**src/rtl/noc_arb_pkg.sv**
```systemverilog
// Shared types and constants for the NoC output-port arbiter.
package noc_arb_pkg;

  localparam int CRED_W = 4;

  typedef enum logic [0:0] {
    IDLE   = 1'b0,
    LOCKED = 1'b1
  } arb_state_t;

endpackage

```
**src/rtl/noc_out_arbiter_rr_pick.sv**
```systemverilog
// Round-robin picker: first set req bit at or after ptr, wrapping modulo NUM_REQ.
module rr_pick #(
  parameter int NUM_REQ = 3,
  parameter int IDX_W   = $clog2(NUM_REQ)
) (
  input  logic [NUM_REQ-1:0] req,
  input  logic [IDX_W-1:0]   ptr,
  output logic [NUM_REQ-1:0] onehot,
  output logic [IDX_W-1:0]   idx,
  output logic               any
);

  int j;

  // NOTE: every output gets a default before the loop so no path leaves a latch.
  always_comb begin
    onehot = '0;
    idx    = '0;
    any    = 1'b0;
    j      = 0;
    for (int i = 0; i < NUM_REQ; i++) begin
      j = int'(ptr) + i;
      if (j >= NUM_REQ) j = j - NUM_REQ;
      if (!any && req[j]) begin
        any       = 1'b1;
        onehot[j] = 1'b1;
        idx       = IDX_W'(j);
      end
    end
  end

endmodule

```
**src/rtl/noc_out_arbiter.sv**
```systemverilog
// Wormhole output-port arbiter with credit flow control.
// Optional stall watchdog compiled in with NOC_ARB_WATCHDOG_EN.
module noc_out_arbiter
  import noc_arb_pkg::*;
#(
  parameter int NUM_REQ     = 3,
  parameter int MAX_CREDITS = 4,
  parameter int WD_CYCLES   = 16
) (
  input  logic                       clk,
  input  logic                       reset,
  input  logic [NUM_REQ-1:0]         req,
  input  logic [NUM_REQ-1:0]         last,
  input  logic                       credit_in,
  output logic [NUM_REQ-1:0]         grant,
  output logic [$clog2(NUM_REQ)-1:0] select,
  output logic                       xfer,
  output logic [CRED_W-1:0]          credits,
  output logic                       credit_err
`ifdef NOC_ARB_WATCHDOG_EN
  ,
  output logic                       wd_timeout
`endif
);

  localparam int SEL_W = $clog2(NUM_REQ);

  arb_state_t         state;
  logic [SEL_W-1:0]   rr_ptr;
  logic [SEL_W-1:0]   next_ptr;
  logic [NUM_REQ-1:0] pick_onehot;
  logic [SEL_W-1:0]   pick_idx;
  logic               pick_any;
  logic               has_credit;
  logic               at_max;
  logic               tail_done;
  logic               wd_fire;
  logic               release_lock;

  rr_pick #(
    .NUM_REQ (NUM_REQ),
    .IDX_W   (SEL_W)
  ) u_rr_pick (
    .req    (req),
    .ptr    (rr_ptr),
    .onehot (pick_onehot),
    .idx    (pick_idx),
    .any    (pick_any)
  );

  assign has_credit = (credits != '0);
  assign at_max     = (credits == CRED_W'(MAX_CREDITS));

  // Gated by reset so a packet cut by reset moves no further flits.
  assign xfer      = !reset && (state == LOCKED) && req[select] && has_credit;
  assign tail_done = xfer && last[select];
  assign next_ptr  = (select == SEL_W'(NUM_REQ - 1)) ? '0 : select + 1'b1;

`ifdef NOC_ARB_WATCHDOG_EN
  localparam int WD_W = $clog2(WD_CYCLES + 1);

  logic [WD_W-1:0] wd_cnt;

  // Fires on the WD_CYCLES-th consecutive locked cycle without a transfer.
  assign wd_fire = (state == LOCKED) && !xfer && (wd_cnt == WD_W'(WD_CYCLES - 1));

  always_ff @(posedge clk) begin
    if (reset) begin
      wd_cnt     <= '0;
      wd_timeout <= 1'b0;
    end else begin
      wd_timeout <= wd_fire;
      if ((state != LOCKED) || xfer || wd_fire) wd_cnt <= '0;
      else                                      wd_cnt <= wd_cnt + 1'b1;
    end
  end
`else
  assign wd_fire = 1'b0;
`endif

  assign release_lock = tail_done || wd_fire;

  // NOTE: state registers use non-blocking assignments so every flop samples pre-edge values.
  always_ff @(posedge clk) begin
    if (reset) begin
      state  <= IDLE;
      grant  <= '0;
      select <= '0;
      rr_ptr <= '0;
    end else begin
      case (state)
        IDLE: begin
          if (pick_any && has_credit) begin
            state  <= LOCKED;
            grant  <= pick_onehot;
            select <= pick_idx;
          end
        end
        LOCKED: begin
          if (release_lock) begin
            state  <= IDLE;
            grant  <= '0;
            select <= '0;
            rr_ptr <= next_ptr;
          end
        end
        default: state <= IDLE;
      endcase
    end
  end

  // A simultaneous transfer and returned credit cancel out.
  always_ff @(posedge clk) begin
    if (reset) begin
      credits    <= CRED_W'(MAX_CREDITS);
      credit_err <= 1'b0;
    end else begin
      case ({xfer, credit_in})
        2'b10: credits <= credits - 1'b1;
        2'b01: begin
          if (at_max) credit_err <= 1'b1;
          else        credits    <= credits + 1'b1;
        end
        default: ;
      endcase
    end
  end

endmodule

```
**config.mk**
```make
export PLATFORM = asap7
export DESIGN_NAME = noc_out_arbiter
export DESIGN_NICKNAME = d
export VERILOG_FILES = /design/src/rtl/noc_arb_pkg.sv /design/src/rtl/noc_out_arbiter_rr_pick.sv /design/src/rtl/noc_out_arbiter.sv
export SDC_FILE = /design/constraint.sdc
export NUM_CORES = 1
export LEC_CHECK = 0
export ABC_AREA = 0
export BUFFER_PORTS_ARGS = -buffer_cell BUFx2_ASAP7_75t_R
export CORE_MARGIN = 1
export CORE_UTILIZATION = 45
export CORNER = BC
export DETAILED_ROUTE_END_ITERATION = 10
export GPL_ROUTABILITY_DRIVEN = 0
export GPL_TIMING_DRIVEN = 0
export HOLD_SLACK_MARGIN = 10.0
export PLACE_DENSITY_LB_ADDON = 0.1
export SLEW_MARGIN = 10
export SYNTH_ARGS = -nofsm -noshare
export SYNTH_HDL_FRONTEND = slang
export SYNTH_SLANG_ARGS = --single-unit
```
**constraint.sdc**
```tcl
# times in ps, capacitances in fF
create_clock -name clk -period 339 [get_ports clk]
set_input_delay 16.95 -clock clk [delete_from_list [all_inputs] [get_ports clk]]
set_output_delay 16.95 -clock clk [all_outputs]
set_load 1 [all_outputs]
```
==> results.ini, run 1 <==
[die]
die-area_um2 = 48.51
die_h_um = 6.965
pin_count = 20
die_w_um = 6.965
core_um2 = 23.88
start_util_pct = 46.46
rows = 18

[synth]
syn-num-nets = 106
ys.flop_type = DFFHQNx1
synth-seq-area-share_pct = 28.91
syn_inst = 96
ys_ff_latch = 11
syn_area_per_cell_um2 = 0.1156
ys_async_sr_fraction_pct = 0
yosysWarnings = 1
syn-cell-area_um2 = 11.10
synth.distinct_cells = 28

[min_path]
hold_depth = 4
min_to = rr_ptr[0]
hold_start = last[0]
holdCritPathClass = input port to register

[timing]
finalMaxSlewViolations = 0
grt_setup_unrepaired = no
setup_violations = 0
setup-tns-final_ps = 0
finClkSkew_ps = 2.365
max_slew_margin_pct = 85.55
final-hold-violation-count = 0
fin_crit_ps = 258.1
finalCritPeriodShare_pct = 76.12
worst-slew-pin-transition_ps = 46.22
max_freq_mhz = 3875

[critical_path]
start_kind = register
rr_worst_depth = 9
rrSetupSlack_ps = 81
path_class = register to register
r2r-end = credits[3]
cp.arrival_ps = 288
r2r_start = grant[1]
worstPathRequired_ps = 369
cp-startpoint = grant[1]
crit_path_end_kind = register
crit_fanout = 5

[clock_tree]
ctsResizeCount = 0
root_buffer = BUFx2
clockBufferDepth = 2
clock_latency_ps = 30
clock-sinks = 11
clkSlewWorstSetupHoldPaths_ps = 15
htree_levels = 1
cts_buffers = 3
tritoncts = done
cts_setup_buffers = 0

[final_layout]
area.growth.synth_to_final_pct = 27.21
n_antenna_cell = 0
final_common_cell = BUFx2
layout_common_cells = BUFx2, INVx1, DFFHQNx1
fin_nets = 134
drive_gt1_share_pct = 43.90
final_cells = 159

[place]
placed_cells = 150
io_buffers = 18
dp_hpwl_um = 161.2

[drt]
viasPerCell = 5.786
drc = 0
wl_m3_um = 92
antenna_left = 0
m2_length_um = 86
drt-initial-drc-count = 41
drtPass1Iterations = 2
drt_wl_total_um = 204
wl_m4_um = 15
wire_per_inst_um = 1.283
num_vias = 920

[global_routing]
track_usage_pct = 5.287
grt_pass1_wl_um = 335
grt_pass1_vias = 856
grt_overflow = 0
grt_max_degree = 8

[run]
drv_cap = 0

[power_and_ir_drop]
p_leak_nw = 8.891
p_sw_share_pct = 33.11
pwr-share-clk_pct = 21.7
vdd_drop_max_mv = 3.153
p_int_uw = 102.4
powerDensity_nw_per_um2 = 10850
switchingPower_uw = 50.68
p_seq_share_pct = 41.4
power_frac_comb_pct = 37.0

[run_status]
outcome = complete, no violations

==> critical path, stage by stage, from the launching register on <==
cell      delay [ps]
DFFHQNx1          48
AND2x2            22
AO21x1            19
AOI22x1           20
OA21x2            22
BUFx2             18
FAx1              20
OR5x1             40
OA211x2           30
AO21x2            18
==> what timing repair did <==
| item | CTS | global route |
|---|---|---|
| hold endpoints to repair | 7 | 0 |
| hold buffers | 5 | 0 |
| setup endpoints to repair | 0 | 0 |
==> cells by family (layout without fill, tap and decap cells) <==
| group | Yosys count | in the layout | synth area share (%) |
|---|---|---|---|
| AOI/OAI and AO/OA | 28 | 28 | 28.65 |
| adders and majority gates | 1 | 1 | 1.840 |
| buffers and inverters | 23 | 50 | 11.17 |
| DFF | 11 | 11 | 28.91 |
| and+or+nand+nor | 33 | 33 | 29.43 |
==> through the flow <==
step / cell area, µm² / hold slack [ps] / total power, mW / setup WS, ps / util, %
3_3_place_gp: 13.46 / 27.19 / 0.1202 / 78.81 / 56.35
6_report: 14.11 / 12.14 / 0.1531 / 80.95 / 59.10
5_1_grt: 14.11 / 12.35 / 0.1580 / 73.71 / 59.10
2_1_floorplan: 11.10 / 22.15 / 0.1087 / 90.11 / -
4_1_cts: 14.11 / 11.05 / 0.1540 / 80.72 / 59.10
3_5_place_dp: 13.46 / 27.44 / 0.1207 / 79.01 / 56.35
==> Yosys cell counts (2+ instances only) <==
library cell | number | area share [%]
OAI21x1 | 3 | 3.2
OR2x6 | 2 | 3.2
OA21x2 | 5 | 4.6
NOR2x1 | 5 | 3.9
AO32x1 | 3 | 3.2
DFFHQNx1 | 11 | 29
NAND2x1 | 3 | 2.4
INVx1 | 16 | 6.3
AOI21x1 | 4 | 4.2
OR4x1 | 3 | 2.8
OA211x2 | 3 | 3.2
OAI22x1 | 2 | 2.6
AND3x1 | 5 | 3.9
AO22x1 | 2 | 2.4
INVx2 | 3 | 1.6
OR3x1 | 4 | 3.2
AO21x1 | 4 | 3.2
BUFx2 | 3 | 2.0
OR2x2 | 2 | 1.6
AND2x2 | 5 | 3.9
==> how the worst max path moves through the flow <==
stage	slack (ps)	cells after the start	to
after floorplan	90	9	credits[3]
after global placement	79	9	credits[3]
after detailed placement	79	9	credits[3]
after CTS	81	9	credits[3]
after global routing	74	9	credits[3]
final	81	9	credits[3]
==> flip-flops by register name (all words and copies together) (netlist names) <==
register,flops
rr_ptr,2
state,1
credit_err,1
grant,3
credits,4
==> area by class of cell <==
cell class / instances / area [µm²]
well taps: 36 / 1.050
inverters: 19 / 0.8748
clock buffers: 4 / 0.2916
multi-input cells: 62 / 6.648
plain buffers: 4 / 0.3645
fillers: 142 / 9.769
repair buffers: 23 / 1.677
flip-flops and latches: 11 / 3.208
==> power groups by stage <==
| stage | Sequential (mW) | Combinational, mW | Clock (mW) |
|---|---|---|---|
| after global placement | 0.0649 | 0.0553 | 0 |
| after CTS | 0.0633 | 0.0570 | 0.0337 |
| after global routing | 0.0637 | 0.0594 | 0.0349 |
| after floorplan | 0.0645 | 0.0443 | 0 |
| after detailed placement | 0.0651 | 0.0556 | 0 |
| final | 0.0633 | 0.0566 | 0.0332 |
==> layer usage <==
layer	share of wire [%]	up-vias	track usage (%)
M1	-	381	-
M2	42	480	12.17
M3	45	45	9.314
M4	7.4	14	2.296
M5	3.9	0	2.348
M6	0	0	0
M7	0	-	0
No activity file was read; power rests on OpenSTA's default activity.
==> run 2, diff against run 1 <==
==> constraint.sdc (replaced) <==
# times in ps, capacitances in fF
create_clock -name clk -period 210 [get_ports clk]
set_input_delay 10.5 -clock clk [delete_from_list [all_inputs] [get_ports clk]]
set_output_delay 10.5 -clock clk [all_outputs]
set_load 1 [all_outputs]
==> run 2 against run 1 <==
  * The flow now finishes with violations (negative setup slack)
  * Sequential power is 56% higher
  * First-iteration DRC count decreased by 73%
  * Cell area grew 8.2%
  * Clock skew down 0.29 ps
  * Combinational power increased by 91%
  * Clock power is 57% higher
==> results.ini, run 2 (synthesis gave the netlist of run 1 again) <==
[min_path]
min_to = grant[1]
holdCritPathClass = input port to register
hold_start = req[1]
hold_depth = 3  ; -1

[die]
core_um2 = 23.88  ; unchanged
pin_count = 20  ; unchanged
die-area_um2 = 48.51  ; unchanged
start_util_pct = 46.46  ; unchanged
die_w_um = 6.965  ; unchanged
rows = 18  ; unchanged
die_h_um = 6.965  ; unchanged

[critical_path]
worstPathRequired_ps = 237  ; -132 ps
cp.arrival_ps = 251  ; -37 ps
rr_worst_depth = 10  ; +1
r2r-end = credits[3]
path_class = register to register
r2r_start = grant[1]
rrSetupSlack_ps = -14  ; -95 ps
crit_fanout = 4  ; -1
crit_path_end_kind = register
start_kind = register
cp-startpoint = grant[1]

[timing]
finalCritPeriodShare_pct = 106.8  ; +31 points
grt_setup_unrepaired = yes
max_slew_margin_pct = 87.51  ; +2.0 points
max_freq_mhz = 4459  ; +15%
finClkSkew_ps = 2.071  ; -0.2937 ps
setup_violations = 2  ; +2
fin_ws_ps = -14.27  ; -95.22 ps
final-hold-violation-count = 0  ; unchanged
fin_crit_ps = 224.3  ; -33.78 ps
whs_ps = 11.80  ; -0.3430 ps
worst-slew-pin-transition_ps = 39.97  ; -6.251 ps
finalMaxSlewViolations = 0  ; unchanged

[global_routing]
track_usage_pct = 5.868  ; +0.58 points
grt_max_degree = 8  ; unchanged
grt_overflow = 0  ; unchanged
grt_pass1_wl_um = 371  ; +11%
grt_pass1_vias = 892  ; +4.2%

[final_layout]
largest_reg_flops = 4  ; unchanged
drive_gt1_share_pct = 50.74  ; +6.8 points
area.growth.synth_to_final_pct = 37.59
regMostFlops = credits
fillers = 142  ; unchanged
top_regs = credits x4, grant x3, rr_ptr x2
n_antenna_cell = 0  ; unchanged
fin_nets = 147  ; +9.7%
final_common_cell = BUFx2
layout_common_cells = BUFx2, INVx1, BUFx3

[drt]
antenna_left = 0  ; unchanged
drtPass1Iterations = 2  ; unchanged
viasPerCell = 5.581  ; -3.5%
num_vias = 960  ; +4.3%
wire_per_inst_um = 1.267  ; -1.2%
drc = 0  ; unchanged
drt_wl_total_um = 218  ; +6.9%
drt-initial-drc-count = 11  ; -73%

[clock_tree]
tritoncts = done
clock-sinks = 11  ; unchanged
root_buffer = BUFx2
cts_buffers = 3  ; unchanged
clkSlewWorstSetupHoldPaths_ps = 16  ; about the same
htree_levels = 1  ; unchanged
clock_latency_ps = 30  ; about the same
clockBufferDepth = 2  ; unchanged

[run]
drv_cap = 0  ; unchanged

[power_and_ir_drop]
p_leak_nw = 10.39  ; +17%
total_power_uw = 258.5  ; +69%
vdd_drop_max_mv = 5.982  ; +90%
powerDensity_nw_per_um2 = 16930  ; +56%

[place]
dp_hpwl_um = 160.9  ; -0.19%
place_worst_setup_slack_ps = -41.23  ; -120.2 ps
io_buffers = 18  ; unchanged

[run_status]
outcome = complete, but fails checks
violations = negative setup slack

run 2: metrics by stage:
stage          cells  TNS (ps)  cell area, µm²  util, %
6_report         172    -26.51           15.27    63.92
5_1_grt          172    -35.39           15.27    63.92
3_5_place_dp     150    -79.96           13.53    56.65
2_1_floorplan     96    -47.56           11.17        -
4_1_cts          168    -23.49           14.92    62.45
3_3_place_gp     150    -76.09           13.53    56.65
run 2: final cells by class:
| type | instances | area, µm² | share of cell area, % |
|---|---|---|---|
| buffer | 3 | 0.2916 | 1.910 |
| sequential | 11 | 3.237 | 21.20 |
| timing repair buffer | 37 | 2.872 | 18.82 |
| clock buffer | 4 | 0.2916 | 1.910 |
| inverter | 19 | 0.8748 | 5.731 |
| tap | 36 | 1.050 | 6.877 |
| multi-input combinational | 62 | 6.648 | 43.55 |
run 2: metal layers:
metal	global-route usage, %	vias up	wire length [µm]
M5	1.652	0	7
M6	0	0	0
M7	0	-	0
M4	3.231	14	15
M1	-	407	-
M2	12.89	501	89
M3	11.06	38	105
run 2: what timing repair did:
action	4_1_cts	5_1_grt
setup buffers	8	4
pin swaps	8	8
hold buffers	7	0
gates resized for setup	2	0
endpoints found under the setup margin	3	2
endpoints found under the hold margin	10	0
run 2: worst max path at each step:
stage | slack (ps) | depth (start not counted) | endpoint
2_1_floorplan | -29 | 9 | credits[3]
3_3_place_gp | -40 | 9 | credits[3]
3_5_place_dp | -41 | 9 | credits[3]
4_1_cts | -16 | 9 | credits[3]
5_1_grt | -18 | 9 | credits[3]
6_report | -14 | 10 | credits[3]
run 2: power by group:
group | switching (mW) | internal, mW | total (mW) | leakage, nW
Clock | 0.0268 | 0.0253 | 0.0521 | 0.174
Combinational | 0.0512 | 0.0563 | 0.108 | 8.40
Sequential | 0.00533 | 0.0935 | 0.0988 | 1.82
run 2: worst max-delay path, cell delays in order, from the launching register on:
cell	delay, ps
DFFHQNx1	41
BUFx3	18
INVx2	6
AO21x1	16
AOI22x1	10
OA21x2	23
FAx1	24
AND3x1	25
OAI21x1	14
OA211x2	24
AO21x2	18
==> run 3, diff against run 2 <==
--- a/config.mk
+++ b/config.mk
@@ -6,11 +6,11 @@
 export NUM_CORES = 1
 export LEC_CHECK = 0
 export ABC_AREA = 0
-export BUFFER_PORTS_ARGS = -buffer_cell BUFx2_ASAP7_75t_R
 export CORE_MARGIN = 1
 export CORE_UTILIZATION = 45
 export CORNER = BC
 export DETAILED_ROUTE_END_ITERATION = 10
+export DONT_BUFFER_PORTS = 1
 export GPL_ROUTABILITY_DRIVEN = 0
 export GPL_TIMING_DRIVEN = 0
 export HOLD_SLACK_MARGIN = 10.0
==> run 3 against run 2 <==
  * The run still ends with negative setup slack unresolved
  * Power fell by 3.0%
  * Register-to-register slack improved by 3 ps
  * Non-clock buffer count fell by 13
  * Cell area fell by 6.0%
  * Global-route usage rose by 0.58 points
  * First-iteration DRC count did not move
  * Fmax rose by 1.4%
  * Hold slack got worse by 0.91 ps
  * Clock skew fell by 0.52 ps
  * Utilization fell by 3.8 points
  * Clock power rose by 4.6%
  * Flip-flop and latch count did not move
  * Critical endpoint unchanged
  * Largest cell class unchanged
  * Highest routed layer unchanged
==> results.ini, run 3 (synthesis gave the netlist of run 1 again) <==
[power_and_ir_drop]
powerDensity_nw_per_um2 = 17480  ; +3.2%
power_frac_comb_pct = 38.7  ; -2.9 points
p_leak_nw = 9.610  ; -7.5%
p_seq_share_pct = 39.5  ; +1.3 points
switchingPower_uw = 83.07  ; -0.37%
pwr-share-clk_pct = 21.7  ; +1.6 points
p_sw_share_pct = 33.12  ; +0.86 points
p_int_uw = 167.7  ; -4.2%
vdd_drop_max_mv = 4.708  ; -21%

[clock_tree]
clockBufferDepth = 2  ; unchanged
clock-sinks = 11  ; unchanged
clock_latency_ps = 30  ; about the same
htree_levels = 1  ; unchanged
cts_buffers = 3  ; unchanged
root_buffer = BUFx2
tritoncts = done
clkSlewWorstSetupHoldPaths_ps = 16  ; about the same

[run_status]
violations = negative setup slack
outcome = complete, but fails checks

[final_layout]
top_regs = credits x4, grant x3, rr_ptr x2
drive_gt1_share_pct = 46.34  ; -4.4 points
multi_input_area_um2 = 6.707  ; +0.88%
final_cells = 159  ; -7.6%
regMostFlops = credits
area.growth.synth_to_final_pct = 29.31
fillers = 142  ; unchanged
layout_common_cells = BUFx2, INVx1, BUFx3
final_common_cell = BUFx2
n_antenna_cell = 0  ; unchanged
largest_reg_flops = 4  ; unchanged
fin_nets = 134  ; -8.8%
seqCellArea_um2 = 3.251  ; +0.45%

[die]
die_w_um = 6.965  ; unchanged
pin_count = 20  ; unchanged
die-area_um2 = 48.51  ; unchanged
core_um2 = 23.88  ; unchanged
die_h_um = 6.965  ; unchanged
rows = 18  ; unchanged
start_util_pct = 46.46  ; unchanged

[global_routing]
grt_max_degree = 7  ; -1
track_usage_pct = 6.443  ; +0.58 points
grt_pass1_wl_um = 411  ; +11%
grt_overflow = 0  ; unchanged
grt_pass1_vias = 969  ; +8.6%

[timing]
finalCritPeriodShare_pct = 105.3  ; -1.5 points
fin_crit_ps = 221.2  ; -3.118 ps
max_freq_mhz = 4522  ; +1.4%
grt_setup_unrepaired = yes
finalMaxSlewViolations = 0  ; unchanged
setup_violations = 2  ; unchanged
final-hold-violation-count = 0  ; unchanged
fin_ws_ps = -11.15  ; +3.118 ps
finClkSkew_ps = 1.550  ; -0.5206 ps
max_slew_margin_pct = 88.25  ; +0.74 points
worst-slew-pin-transition_ps = 37.59  ; -2.383 ps

[drt]
wl_m4_um = 23  ; +53%
drc = 0  ; unchanged
m2_length_um = 90  ; +1.1%
drtPass1Iterations = 2  ; unchanged
drt_wl_total_um = 238  ; +9.2%
viasPerCell = 6.119  ; +9.6%
wl_m3_um = 112  ; +6.7%
num_vias = 973  ; +1.4%
antenna_left = 0  ; unchanged
wire_per_inst_um = 1.497  ; +18%
drt-initial-drc-count = 11  ; unchanged

[place]
dp_hpwl_um = 159  ; -1.2%
io_buffers = 0  ; -18
place_worst_setup_slack_ps = -40.30  ; +0.9298 ps
placed_cells = 132  ; -12%

[run]
drv_cap = 0  ; unchanged

[min_path]
hold_depth = 3  ; unchanged
hold_start = credit_in
min_to = credits[1]
holdCritPathClass = input port to register

[critical_path]
rrSetupSlack_ps = -11  ; +3 ps
rr_worst_depth = 7  ; -3
cp.arrival_ps = 251  ; about the same
r2r-end = credits[3]
r2r_start = credits[3]
start_kind = register
crit_path_end_kind = register
crit_fanout = 5  ; +1
path_class = register to register
worstPathRequired_ps = 240  ; +3 ps

[run 3: cell types whose count changed in the layout (fill, tap and decap cells not counted), sizes merged]
cell / change
BUF: -13
[run 3: final cells by class]
| class | count | area share (%) |
|---|---|---|
| Multi-Input combinational cell | 62 | 46.75 |
| Buffer | 3 | 2.033 |
| Timing Repair Buffer | 24 | 13.11 |
| Sequential cell | 11 | 22.66 |
| Tap cell | 36 | 7.317 |
| Inverter | 19 | 6.098 |
| Clock buffer | 4 | 2.033 |
[run 3: routing by layer]
metal / vias to the layer above / share of wire, % / global-route usage [%]
M1: 381 / - / -
M2: 518 / 38 / 13.41
M3: 59 / 47 / 13.00
M4: 15 / 9.7 / 2.806
M5: 0 / 4.6 / 2.261
M6: 0 / 0 / 0
M7: - / 0 / 0
[run 3: critical path, stage by stage, from the launching register on]
cell,delay [ps]
DFFHQNx1,48
AND4x2,33
OR2x6,19
OA21x2,20
FAx1,18
OR5x1,36
OA211x2,28
AO21x2,18
[run 3: power by group through the flow]
| stage | sequential [mW] | clock [mW] | combinational [mW] |
|---|---|---|---|
| after floorplan | 0.104 | 0 | 0.0727 |
| after global placement | 0.105 | 0 | 0.0777 |
| after detailed placement | 0.105 | 0 | 0.0781 |
| after CTS | 0.0992 | 0.0543 | 0.0966 |
| after global routing | 0.0996 | 0.0573 | 0.102 |
| final | 0.0991 | 0.0545 | 0.0971 |
[run 3: timing repair]
item | in CTS | in global routing
endpoints found under the hold margin | 11 | 0
setup endpoints to repair | 3 | 2
gates resized for setup | 4 | 0
pin swaps | 10 | 8
setup buffers | 9 | 0
hold buffers | 15 | 0
[run 3: through the flow]
step                      total power [mW]  hold WS, ps  utilization, %  cell area (µm²)  setup TNS, ps
after floorplan                     0.1766        15.70               -            11.17         -47.56
after global placement              0.1825        16.39           51.16            12.22         -76.70
after detailed placement            0.1830        16.34           51.16            12.22         -77.66
after CTS                           0.2501        10.90           60.07            14.35         -18.36
after global routing                0.2586        10.34           60.07            14.35         -32.96
final                               0.2508        10.89           60.07            14.35         -18.71
[run 3: worst max path at each step]
stage          startpoint          to  slack (ps)  cells after the start
2_1_floorplan    grant[1]  credits[3]         -29                      9
3_3_place_gp     grant[1]  credits[3]         -41                      9
3_5_place_dp     grant[1]  credits[3]         -40                      9
4_1_cts          grant[1]  credits[3]         -11                      8
5_1_grt          grant[1]  credits[3]         -17                      8
6_report       credits[3]  credits[3]         -11                      7
